### config.mk
export PLATFORM = ihp-sg13g2
export DESIGN_NAME = gpreg_file_sb
export DESIGN_NICKNAME = d
export VERILOG_FILES = /design/src/rtl/gpreg_file_sb_pkg.sv /design/src/rtl/gpreg_file_sb_scoreboard.sv /design/src/rtl/gpreg_file_sb.sv
export SDC_FILE = /design/constraint.sdc
export NUM_CORES = 1
export LEC_CHECK = 0
export BUFFER_PORTS_ARGS = -buffer_cell sg13g2_buf_2
export CORE_MARGIN = 24
export CORE_UTILIZATION = 35
export CTS_BUF_LIST = sg13g2_buf_4 sg13g2_buf_8
export DETAILED_ROUTE_END_ITERATION = 10
export SLEW_MARGIN = 20
export SYNTH_ARGS = -nofsm -noshare
export SYNTH_HDL_FRONTEND = slang
export SYNTH_SLANG_ARGS = --single-unit
### constraint.sdc
create_clock -name clk -period 12.9 [get_ports clk]
set_clock_uncertainty 0.15 [all_clocks]
set_input_delay 2.58 -clock clk [delete_from_list [all_inputs] [get_ports clk]]
set_output_delay 2.58 -clock clk [all_outputs]
set_load 0.02 [all_outputs]
### src/rtl/gpreg_file_sb_pkg.sv
// Shared register-file definitions used by decode, issue and writeback.
package gpreg_file_sb_pkg;

  localparam int          GPR_DATA_W   = 8;
  localparam int          GPR_NUM_REGS = 32;
  localparam int          GPR_ADDR_W   = 5;
  localparam int unsigned ZERO_ADDR    = 0;

  // True when the address names a physically present register.
  function automatic logic addr_in_range(input logic [31:0] addr,
                                         input int unsigned num_regs);
    return (addr < num_regs);
  endfunction

  // True when a write or issue to this address has an architectural effect.
  function automatic logic addr_writable(input logic [31:0] addr,
                                         input int unsigned num_regs,
                                         input bit          zero_reg);
    return addr_in_range(addr, num_regs) && !(zero_reg && (addr == ZERO_ADDR));
  endfunction

endpackage

### src/rtl/gpreg_file_sb_scoreboard.sv
// Per-register busy scoreboard: issue sets, writeback clears, and a
// same-cycle writeback masks the hazard seen by the read ports.
module gpreg_scoreboard
  import gpreg_file_sb_pkg::*;
#(
  parameter int NUM_REGS = GPR_NUM_REGS,
  parameter int ADDR_W   = GPR_ADDR_W,
  parameter bit ZERO_REG = 1'b1
) (
  input  logic              clk,
  input  logic              reset,
  input  logic              issue_en,
  input  logic [ADDR_W-1:0] issue_addr,
  input  logic              wr_en,
  input  logic [ADDR_W-1:0] wr_addr,
  input  logic [ADDR_W-1:0] ra_addr,
  input  logic [ADDR_W-1:0] rb_addr,
  output logic              ra_busy,
  output logic              rb_busy,
  output logic              busy_any
);

  logic [NUM_REGS-1:0] r_busy;
  logic [NUM_REGS-1:0] w_busy_nxt;
  logic                w_issue_ok;
  logic                w_clear_ok;

  assign w_issue_ok = issue_en && addr_writable(32'(issue_addr), NUM_REGS, ZERO_REG);
  assign w_clear_ok = wr_en    && addr_writable(32'(wr_addr),    NUM_REGS, ZERO_REG);

  // Next busy vector: a new issue overrides a writeback to the same register.
  always_comb begin
    w_busy_nxt = r_busy;
    for (int i = 0; i < NUM_REGS; i++) begin
      if (w_issue_ok && (32'(issue_addr) == 32'(i)))
        w_busy_nxt[i] = 1'b1;
      else if (w_clear_ok && (32'(wr_addr) == 32'(i)))
        w_busy_nxt[i] = 1'b0;
    end
  end

  // Busy vector register.
  always_ff @(posedge clk or posedge reset) begin
    if (reset) r_busy <= '0;
    else       r_busy <= w_busy_nxt;
  end

  // Hazard outputs: out-of-range is never busy, same-cycle writeback clears.
  always_comb begin
    ra_busy  = addr_in_range(32'(ra_addr), NUM_REGS) && r_busy[ra_addr] &&
               !(wr_en && (wr_addr == ra_addr));
    rb_busy  = addr_in_range(32'(rb_addr), NUM_REGS) && r_busy[rb_addr] &&
               !(wr_en && (wr_addr == rb_addr));
    busy_any = |r_busy;
  end

endmodule

### src/rtl/gpreg_file_sb.sv
// General-purpose register file: two registered read ports with write-first
// forwarding, one write port, optional hardwired zero register, busy scoreboard.
// Read handshake: rd_en is a one-cycle request; rd_valid is high exactly one
// cycle later and ra_data/rb_data hold until the next accepted rd_en.
module gpreg_file_sb
  import gpreg_file_sb_pkg::*;
#(
  parameter int DATA_W   = GPR_DATA_W,
  parameter int NUM_REGS = GPR_NUM_REGS,
  parameter int ADDR_W   = GPR_ADDR_W,
  parameter bit ZERO_REG = 1'b1
) (
  input  logic              clk,
  input  logic              reset,
  input  logic              rd_en,
  input  logic [ADDR_W-1:0] ra_addr,
  input  logic [ADDR_W-1:0] rb_addr,
  output logic [DATA_W-1:0] ra_data,
  output logic [DATA_W-1:0] rb_data,
  output logic              rd_valid,
  input  logic              wr_en,
  input  logic [ADDR_W-1:0] wr_addr,
  input  logic [DATA_W-1:0] wr_data,
  input  logic              issue_en,
  input  logic [ADDR_W-1:0] issue_addr,
  output logic              ra_busy,
  output logic              rb_busy,
  output logic              busy_any
);

  logic [DATA_W-1:0] r_mem [NUM_REGS];
  logic [DATA_W-1:0] r_ra_data;
  logic [DATA_W-1:0] r_rb_data;
  logic              r_rd_valid;
  logic              w_wr_ok;
  logic [DATA_W-1:0] w_ra_val;
  logic [DATA_W-1:0] w_rb_val;

  assign w_wr_ok = wr_en && addr_writable(32'(wr_addr), NUM_REGS, ZERO_REG);

  // Storage array; ignored writes (out of range, zero register) never land.
  always_ff @(posedge clk or posedge reset) begin
    if (reset) begin
      for (int i = 0; i < NUM_REGS; i++) r_mem[i] <= '0;
    end else if (w_wr_ok) begin
      r_mem[wr_addr] <= wr_data;
    end
  end

  // Port A value: range, zero register, forwarding, then storage.
  always_comb begin
    w_ra_val = '0;
    if (!addr_in_range(32'(ra_addr), NUM_REGS))          w_ra_val = '0;
    else if (ZERO_REG && (ra_addr == ADDR_W'(ZERO_ADDR))) w_ra_val = '0;
    else if (w_wr_ok && (wr_addr == ra_addr))             w_ra_val = wr_data;
    else                                                  w_ra_val = r_mem[ra_addr];
  end

  // Port B value: same resolution order as port A.
  always_comb begin
    w_rb_val = '0;
    if (!addr_in_range(32'(rb_addr), NUM_REGS))          w_rb_val = '0;
    else if (ZERO_REG && (rb_addr == ADDR_W'(ZERO_ADDR))) w_rb_val = '0;
    else if (w_wr_ok && (wr_addr == rb_addr))             w_rb_val = wr_data;
    else                                                  w_rb_val = r_mem[rb_addr];
  end

  // Read output registers; data holds when no read is requested.
  always_ff @(posedge clk or posedge reset) begin
    if (reset) begin
      r_ra_data  <= '0;
      r_rb_data  <= '0;
      r_rd_valid <= 1'b0;
    end else begin
      r_rd_valid <= rd_en;
      if (rd_en) begin
        r_ra_data <= w_ra_val;
        r_rb_data <= w_rb_val;
      end
    end
  end

  assign ra_data  = r_ra_data;
  assign rb_data  = r_rb_data;
  assign rd_valid = r_rd_valid;

  gpreg_scoreboard #(
    .NUM_REGS (NUM_REGS),
    .ADDR_W   (ADDR_W),
    .ZERO_REG (ZERO_REG)
  ) u_scoreboard (
    .clk        (clk),
    .reset      (reset),
    .issue_en   (issue_en),
    .issue_addr (issue_addr),
    .wr_en      (wr_en),
    .wr_addr    (wr_addr),
    .ra_addr    (ra_addr),
    .rb_addr    (rb_addr),
    .ra_busy    (ra_busy),
    .rb_busy    (rb_busy),
    .busy_any   (busy_any)
  );

endmodule

# After elaboration in Yosys (flattened, before gate mapping)
# Cells that the tools add are included.
[word_totals]
regBits = 305
inputBits = 33
[classes]
order_cmp = 6
n_eq_ne = 64
n_mux = 81
n_bitwise = 3
n_reduce_logical = 114
[op_table]
columns = ["op", "n"]
rows = [
  ["bitwise mux 256 bit", 1],
  ["equality test 5 bit, second input constant", 32],
  ["binary-select mux 8 bit (select 5 bit)", 2],
  ["equality test 5 x 4 -> 1 bit, second input constant", 16],
  ["logical AND 1 bit", 73],
  ["2-to-1 mux 8 bit", 9],
  ["2-to-1 mux 1 bit", 66],
  ["nonzero test 2 bit", 32],
  ["demux 8 bit (select 5 bit)", 1],
  ["equality test 5 x 3 -> 1 bit, second input constant", 8],
  ["OR reduction 32 bit", 1],
  ["equality test 5 x 2 -> 1 bit, second input constant", 4],
  ["logical NOT 5 bit", 4],
  ["greater-or-equal comparator 6 bit, second input constant", 3],
  ["inverter 5 -> 6 bit", 3],
  ["< comparator 5 x 6 -> 1 bit, second input constant", 2],
  ["binary-select mux 1 bit (select 5 bit)", 2],
  ["equality test 5 x 1 -> 1 bit, second input constant", 2],
  ["equality test 5 bit", 2],
  ["< comparator 6 x 1 -> 1 bit, second input constant", 1],
  ["logical NOT 1 bit", 4],
]

# Depth between registers and ports, before layout
# Gate-level depths: netlist (run 1).
[logic_depth]
ltp_word = 6
depth_mapped = 9

# Hierarchy
# Synthesis (run 1) repeated with hierarchy kept, for this count alone.
[hier_totals]
hier_cells = 1370
area_unflattened_um2 = 30514.6
[by_module_without_submodules]
columns = ["mod", "instances", "cells_each", "area_per_inst_um2", "seq_area_each_um2"]
rows = [
  ["gpreg_file_sb", 1, 1109, 26483.2, 12982.0],
  ["gpreg_scoreboard", 1, 261, 4031.3, 1518.7],
]

# Worst setup path before layout (run 1)
# No wires, ideal clock.
[synth_path]
kind = "input to output"
start = "in rb_addr[2]"
end = "out rb_busy"
arrival_ns = 3.489
required_ns = 10.170
slack_ns = 6.681
path_stages = 7
path_cell_list = "buf_8 -> buf_8 -> buf_4 -> mux4_1 -> mux4_1 -> nand2_1 -> a22oi_1"
[synth_via]
elab_chain_len = 4
[synth_lines]
columns = ["element", "line", "source"]
rows = [
  ["from (decl)", "gpreg_file_sb.sv:17", "input logic [ADDR_W-1:0] rb_addr,"],
  ["branches (longest 3 deep; another with binary-select mux 1 bit (select 5 bit))", "-", ""],
  ["logical AND 1 bit *", "gpreg_file_sb_scoreboard.sv:52", "rb_busy = addr_in_range(32'(rb_addr), NUM_REGS) && r_busy[rb_addr] &&"],
  ["to (decl)", "gpreg_file_sb.sv:27", "output logic rb_busy,"],
]
# Mark *: on every way between the ends. The select of a mux whose other input is x is not followed.

# Worst setup path in the final report (run 1)
[layout_path]
start = "in rb_addr[0]"
end = "out rb_busy"
# The elaborated chain is that of the path after synthesis.

==> flow_summary_export.csv, run 1 <==
group,metric,value,unit
worst_setup_path,cpPeakStageDelay,0.38,ns
die,io-pin-count,53,
clock_network,clkLatencyLatePin,0.30,ns
drt,drt-total-wl,70.10,mm
drt,dr.pass1.iters,4,
sta,tightest_slew,0.8419,ns
worst_setup_path,start_kind,"input pin",
power,swShare,20.18,%
grt,grt_pass1_wl,101.6,mm
power,p_seq_share,63.9,%
finish,regArea,14500,um^2
worst_setup_path,cp_data_arrival_time,3.88,ns
sta,drv_slew,0,
worst_setup_path,cp-end-kind,"primary output",
sta,setup_viol,0,
sta,min_period,6.607,ns
drt,wl_per_cell,49.33,um
clock_network,clkTransAtPathRegs,0.03,ns
power,total_leakage_power,3.580,uW
drt,drtIter0Drc,741,
drt,wl_metal4,2.123,mm
sta,slew_headroom,66.42,%
placement,port_buffers,52,
synth,synth_top_area_share,47.55,%
finish,area_growth,3.427,%
finish,fillCellCount,5193,
drt,ant_nets,0,
clock_network,htree_levels,3,
placement,finalWeightedCongestion,0.5346,
sta,fmax,0.1514,GHz
drt,wl_metal2,33.84,mm
grt,antenna_found_initial,0,
drt,vias,11410,
worst_setup_path,regToRegSetupSlack,11.50,ns
die,die-area,117800,um^2
grt,grt_overflow_total,0,
die,core.rowCount,77,
clock_network,cts_setup_buffers,0,
worst_setup_path,crit_path_cell_trace,"buf_2 -> nor2b_1 -> a22oi_1 -> mux4_1 -> or2_1 -> a22oi_1 -> buf_2",
power,p_int,1965,uW
worst_setup_path,required,10.17,ns
sta,finalHoldViolCount,0,
worst_setup_path,crit_type,"input pin to primary output",
finish,drive_gt1_share,7.671,%
die,die_h,343.2,um
finish,diodes,0,
power,peakVddDrop,704.5,uV
finish,multi_input_comb_area,14050,um^2
die,die_x,343.2,um
min_path,hold_class,"flip-flop to flip-flop",
clock_network,cts_tree,"built",
synth,ys_ff_latch,296,
clock_network,cts.path.max_buffers,3,
synth,yosys_warnings,1,
sta,drv_fanout,0,
die,core_area,85780,um^2
sta,fin_crit_sh,51.22,%
synth,synth_area_leaders,"dfrbpq_1, mux2_1, mux4_1",
clock_network,clock_sinks,296,
status,outcome,"finished, final reports clean",
placement,hpwl,53.85,mm
synth,synth_area,30500,um^2
die,tap-cell-count,0,
drt,drc,0,
drt,viasPerCell,8.032,
synth,syn-num-nets,1341,
synth,synth_flop_cell,"dfrbpq_1",
clock_network,cts_resized,0,
worst_setup_path,critical_path_peak_fanout,7,
synth,yosysSeqAreaShare,47.55,%
finish,nNetsFinal,1453,
run,maxCapViolations,0,
clock_network,cts_root_buf,"buf_8",
clock_network,cts_buffers,46,
die,start_util,35.55,%
synth,synth_cell_types,35,
power,power,2466,uW
power,pwr-share-clk,21.0,%
synth,yosys-top-cells-count,"dfrbpq_1, mux2_1, mux4_1, o21ai_1, buf_1",
synth,syn_avg_cell_area,23.32,um^2
sta,tns,0,ns
drt,wl_metal3,33.64,mm
synth,synth_top_area_cell,"dfrbpq_1",
clock_network,cts_hold_buffers,0,
sta,rsz0062_at_grt,"no",
grt,grt_usage,7.665,%
synth,netlist_instances,1308,
grt,grt_pass1_vias,12190,
power,power.switching,497.6,uW
power,p_comb_share,15.1,%
power,pwr_density_cell,78.18,nW/um^2
worst_setup_path,cp_slowest_cell,"nor2b_1",
grt,grt_max_degree,9,
synth,synth.most_common_cell,"dfrbpq_1",
## metal layers
layer / global-route usage [%] / part of all wire [%]
Metal3: 13.20 / 48
Metal4: 0.1804 / 3.0
Metal5: 0.1832 / 0.70
Metal2: 17.47 / 48
## per-stage QoR
step                setup WS (ns)  utilization [%]  hold slack (ns)  instances  cell area [um^2]
floorplan                   4.969                -           0.1217       1308             30500
global placement            6.418            35.42           0.1399       1372             30390
detailed placement          6.340            35.42           0.1450       1372             30390
CTS                         6.339            36.77           0.1553       1421             31540
global route                6.300            36.77           0.1658       1421             31540
finish                      6.293            36.77           0.1554       1421             31540
## flip-flops by register name (all words and copies together) (netlist names)
name                 flops
rd_valid                 1
rb_data                  8
u_scoreboard.r_busy     31
ra_data                  8
r_mem                  248
## cell type report
cell class | instances | share of cell area (%)
clock buffers | 49 | 3.664
inverters | 18 | 0.3164
multi-input cells | 832 | 44.55
flip-flops and latches | 296 | 45.97
repair buffers | 226 | 5.499
## kinds of logic after synthesis
logic type             Yosys count  share of synthesized area [%]
AO/OA/AOI/OAI                  149                          4.893
multiplexers                   417                          33.19
AND/OR/NAND/NOR                258                          7.610
XOR/XNOR                         8                         0.3808
flip-flops                     296                          47.55
buffers and inverters          180                          6.378
## power by group through the flow
stage          Combinational [uW]  Clock, uW  Sequential [uW]
2_1_floorplan                 283          0             1570
3_3_place_gp                  366          0             1580
3_5_place_dp                  368          0             1580
4_1_cts                       370        513             1570
5_1_grt                       396        547             1590
6_report                      372        518             1580
## layout by cell type (no fill, tap or decap), types with 2 or more instances in the layout
| master | count |
|---|---|
| buf_2 | 52 |
| buf_1 | 174 |
| mux4_1 | 128 |
| dfrbpq_1 | 296 |
| nor4_2 | 2 |
| nor3_1 | 15 |
| nand2_2 | 3 |
| and4_1 | 5 |
| inv_1 | 17 |
| mux2_1 | 289 |
| nand3_1 | 12 |
| a22oi_1 | 31 |
| and2_1 | 8 |
| buf_8 | 49 |
| nand2b_1 | 26 |
| a221oi_1 | 15 |
| nor2_1 | 55 |
| xor2_1 | 8 |
| nor2b_1 | 35 |
| o21ai_1 | 90 |
| nand3b_1 | 7 |
| nand4_1 | 12 |
| nand2_1 | 41 |
| nor4_1 | 15 |
| or2_1 | 17 |
| a21oi_1 | 12 |
## worst max-delay path, delay by kind of cell
family          cells  cell delay, ns
simple gates        2            0.50
compound gates      2            0.30
buf+inv             2            0.29
mux                 1            0.21
## worst paths after layout
| path | startpoint | end | cells after the start |
|---|---|---|---|
| min in group asynchronous | reset | r_mem[243] | 2 |
| max in group asynchronous | reset | r_mem[46] | 9 |
| min | rb_data[6] | rb_data[6] | 2 |
| min reg2reg | rb_data[6] | rb_data[6] | 2 |
| max | rb_addr[0] | rb_busy | 7 |
| max reg2reg | r_mem[130] | ra_data[2] | 5 |
No activity file was read; power rests on OpenSTA's default activity.
==> run 2, diff against run 1 <==
- clock period: 12.9 -> 6 ns (I/O delays scaled with it)
==> run 2 against run 1 <==
Effect of this change:
- cell count fell by 0.28%
- critical path depth up 1
- critical endpoint unchanged
- die area stayed put
- largest cell class unchanged
- first-iteration DRC count rose by 7.2%
- flip-flop and latch count is the same
- global-route usage shrank 0.17 points
- register-to-register slack got worse by 6.7 ns
- combinational power grew 110%
==> flow_summary_export.csv, run 2 (synthesis gave the netlist of run 1 again) <==
group,metric,value,unit
clock_network,cts.path.max_buffers,3,
clock_network,clkTransAtPathRegs,0.03,ns
sta,drv_fanout,0,
sta,setup_viol,0,
die,core.rowCount,77,
min_path,min_from,"r_mem[224]",
worst_setup_path,regToRegStartpoint,"r_mem[79]",
grt,grt_usage,7.498,%
drt,viasPerCell,8.129,
worst_setup_path,cp_data_arrival_time,2.64,ns
clock_network,clock_sinks,296,
drt,ant_nets,0,
clock_network,cts_hold_buffers,0,
drt,drtIter0Drc,794,
finish,multi_input_comb_area,14050,um^2
worst_setup_path,required,4.65,ns
finish,diodes,0,
run,maxCapViolations,0,
grt,grt_pass1_vias,12170,
grt,grt_max_degree,9,
grt,grt_pass1_wl,100.3,mm
drt,dr.pass1.iters,5,
sta,finalHoldViolCount,0,
sta,fin_crit_sh,66.45,%
die,io-pin-count,53,
sta,tightest_slew,0.8613,ns
drt,drc,0,
sta,timing.final.ws_setup,2.013,ns
die,die_h,343.2,um
finish,regArea,14500,um^2
finish,final_common_cell,"dfrbpq_1",
die,start_util,35.55,%
drt,wl_per_cell,48.32,um
sta,drv_slew,0,
clock_network,cts_root_buf,"buf_8",
power,power,5282,uW
worst_setup_path,critical_path_peak_fanout,8,
finish,nNetsFinal,1449,
finish,area_growth,3.338,%
finish,drive_gt1_share,7.763,%
grt,grt_overflow_total,0,
sta,hold_slack,0.1553,ns
sta,rsz0062_at_grt,"no",
clock_network,htree_levels,3,
min_path,hold_class,"flip-flop to flip-flop",
finish,finish.utilization,36.74,%
clock_network,cts_buffers,46,
die,core_area,85780,um^2
finish,top_register,"r_mem",
drt,vias,11520,
clock_network,cts_setup_buffers,0,
die,die_x,343.2,um
die,die-area,117800,um^2
sta,slew_headroom,65.65,%
worst_setup_path,start_kind,"input pin",
placement,finalWeightedCongestion,0.5105,
worst_setup_path,setup.worst_path.start,"rb_addr[0]",
worst_setup_path,crit_type,"input pin to primary output",
finish,largest_reg_flops,248,
power,total_leakage_power,3.585,uW
sta,min_period,3.987,ns
finish,reg_top3,"r_mem: 248 flops, u_scoreboard.r_busy: 31 flops",
clock_network,cts_resized,0,
placement,preCtsSetupSlack,2.026,ns
clock_network,cts_tree,"built",
sta,tns,0,ns
power,pwr_density_cell,167.6,nW/um^2
clock_network,clkLatencyLatePin,0.29,ns
finish,fillCellCount,5170,
placement,hpwl,52.99,mm
placement,port_buffers,52,
finish,final_cell_mix,"dfrbpq_1, mux2_1, buf_1",
status,outcome,"finished, final reports clean",
power,peakVddDrop,2670,uV
worst_setup_path,cp-end-kind,"primary output",
die,tap-cell-count,0,
sta,fmax,0.2508,GHz
drt,drt-total-wl,68.47,mm
grt,antenna_found_initial,0,
==> run 2: layout make-up <==
cell class	instances	share of cell area (%)
inverters	18	0.3224
flip-flops and latches	296	46.01
multi-input cells	832	44.59
repair buffers	222	5.412
clock buffers	49	3.667
==> run 2: final timing paths <==
path,endpoint,slack [ns],cells past startpoint
worst max-delay path,rb_busy,2.01,8
worst min-delay path,r_mem[224],0.16,2
worst max register to register,rb_data[7],4.77,5
worst min register to register,r_mem[224],0.16,2
max in group asynchronous,r_mem[92],3.23,8
min in group asynchronous,r_mem[159],1.21,3
==> run 2: power by group <==
group | switching, uW | internal [uW]
Sequential | 228 | 3170
Combinational | 328 | 453
Clock | 499 | 602
Total | 1050 | 4220
==> run 2: critical path, cell delays in order <==
cell and delay [ns]:
buf_2 0.12, buf_1 0.35, buf_1 0.28, a22oi_1 0.10
mux4_1 0.21, or2_1 0.11, a22oi_1 0.13, buf_2 0.14
==> run 2: through the flow <==
| step | std cells | instance area (um^2) |
|---|---|---|
| after detailed placement | 1368 | 30360 |
| after floorplan | 1308 | 30500 |
| final | 1417 | 31510 |
| after CTS | 1417 | 31510 |
| after global routing | 1417 | 31510 |
| after global placement | 1368 | 30360 |
==> run 2: metal layers <==
| metal | wire, um | vias to the layer above | part of all wire [%] | track usage (%) |
|---|---|---|---|---|
| Metal4 | 2499 | 14 | 3.6 | 0.1299 |
| Metal3 | 32910 | 334 | 48 | 13.11 |
| Metal5 | 143 | - | 0.21 | 0.01454 |
| Metal1 | - | 5430 | - | - |
| Metal2 | 32920 | 5741 | 48 | 17.09 |
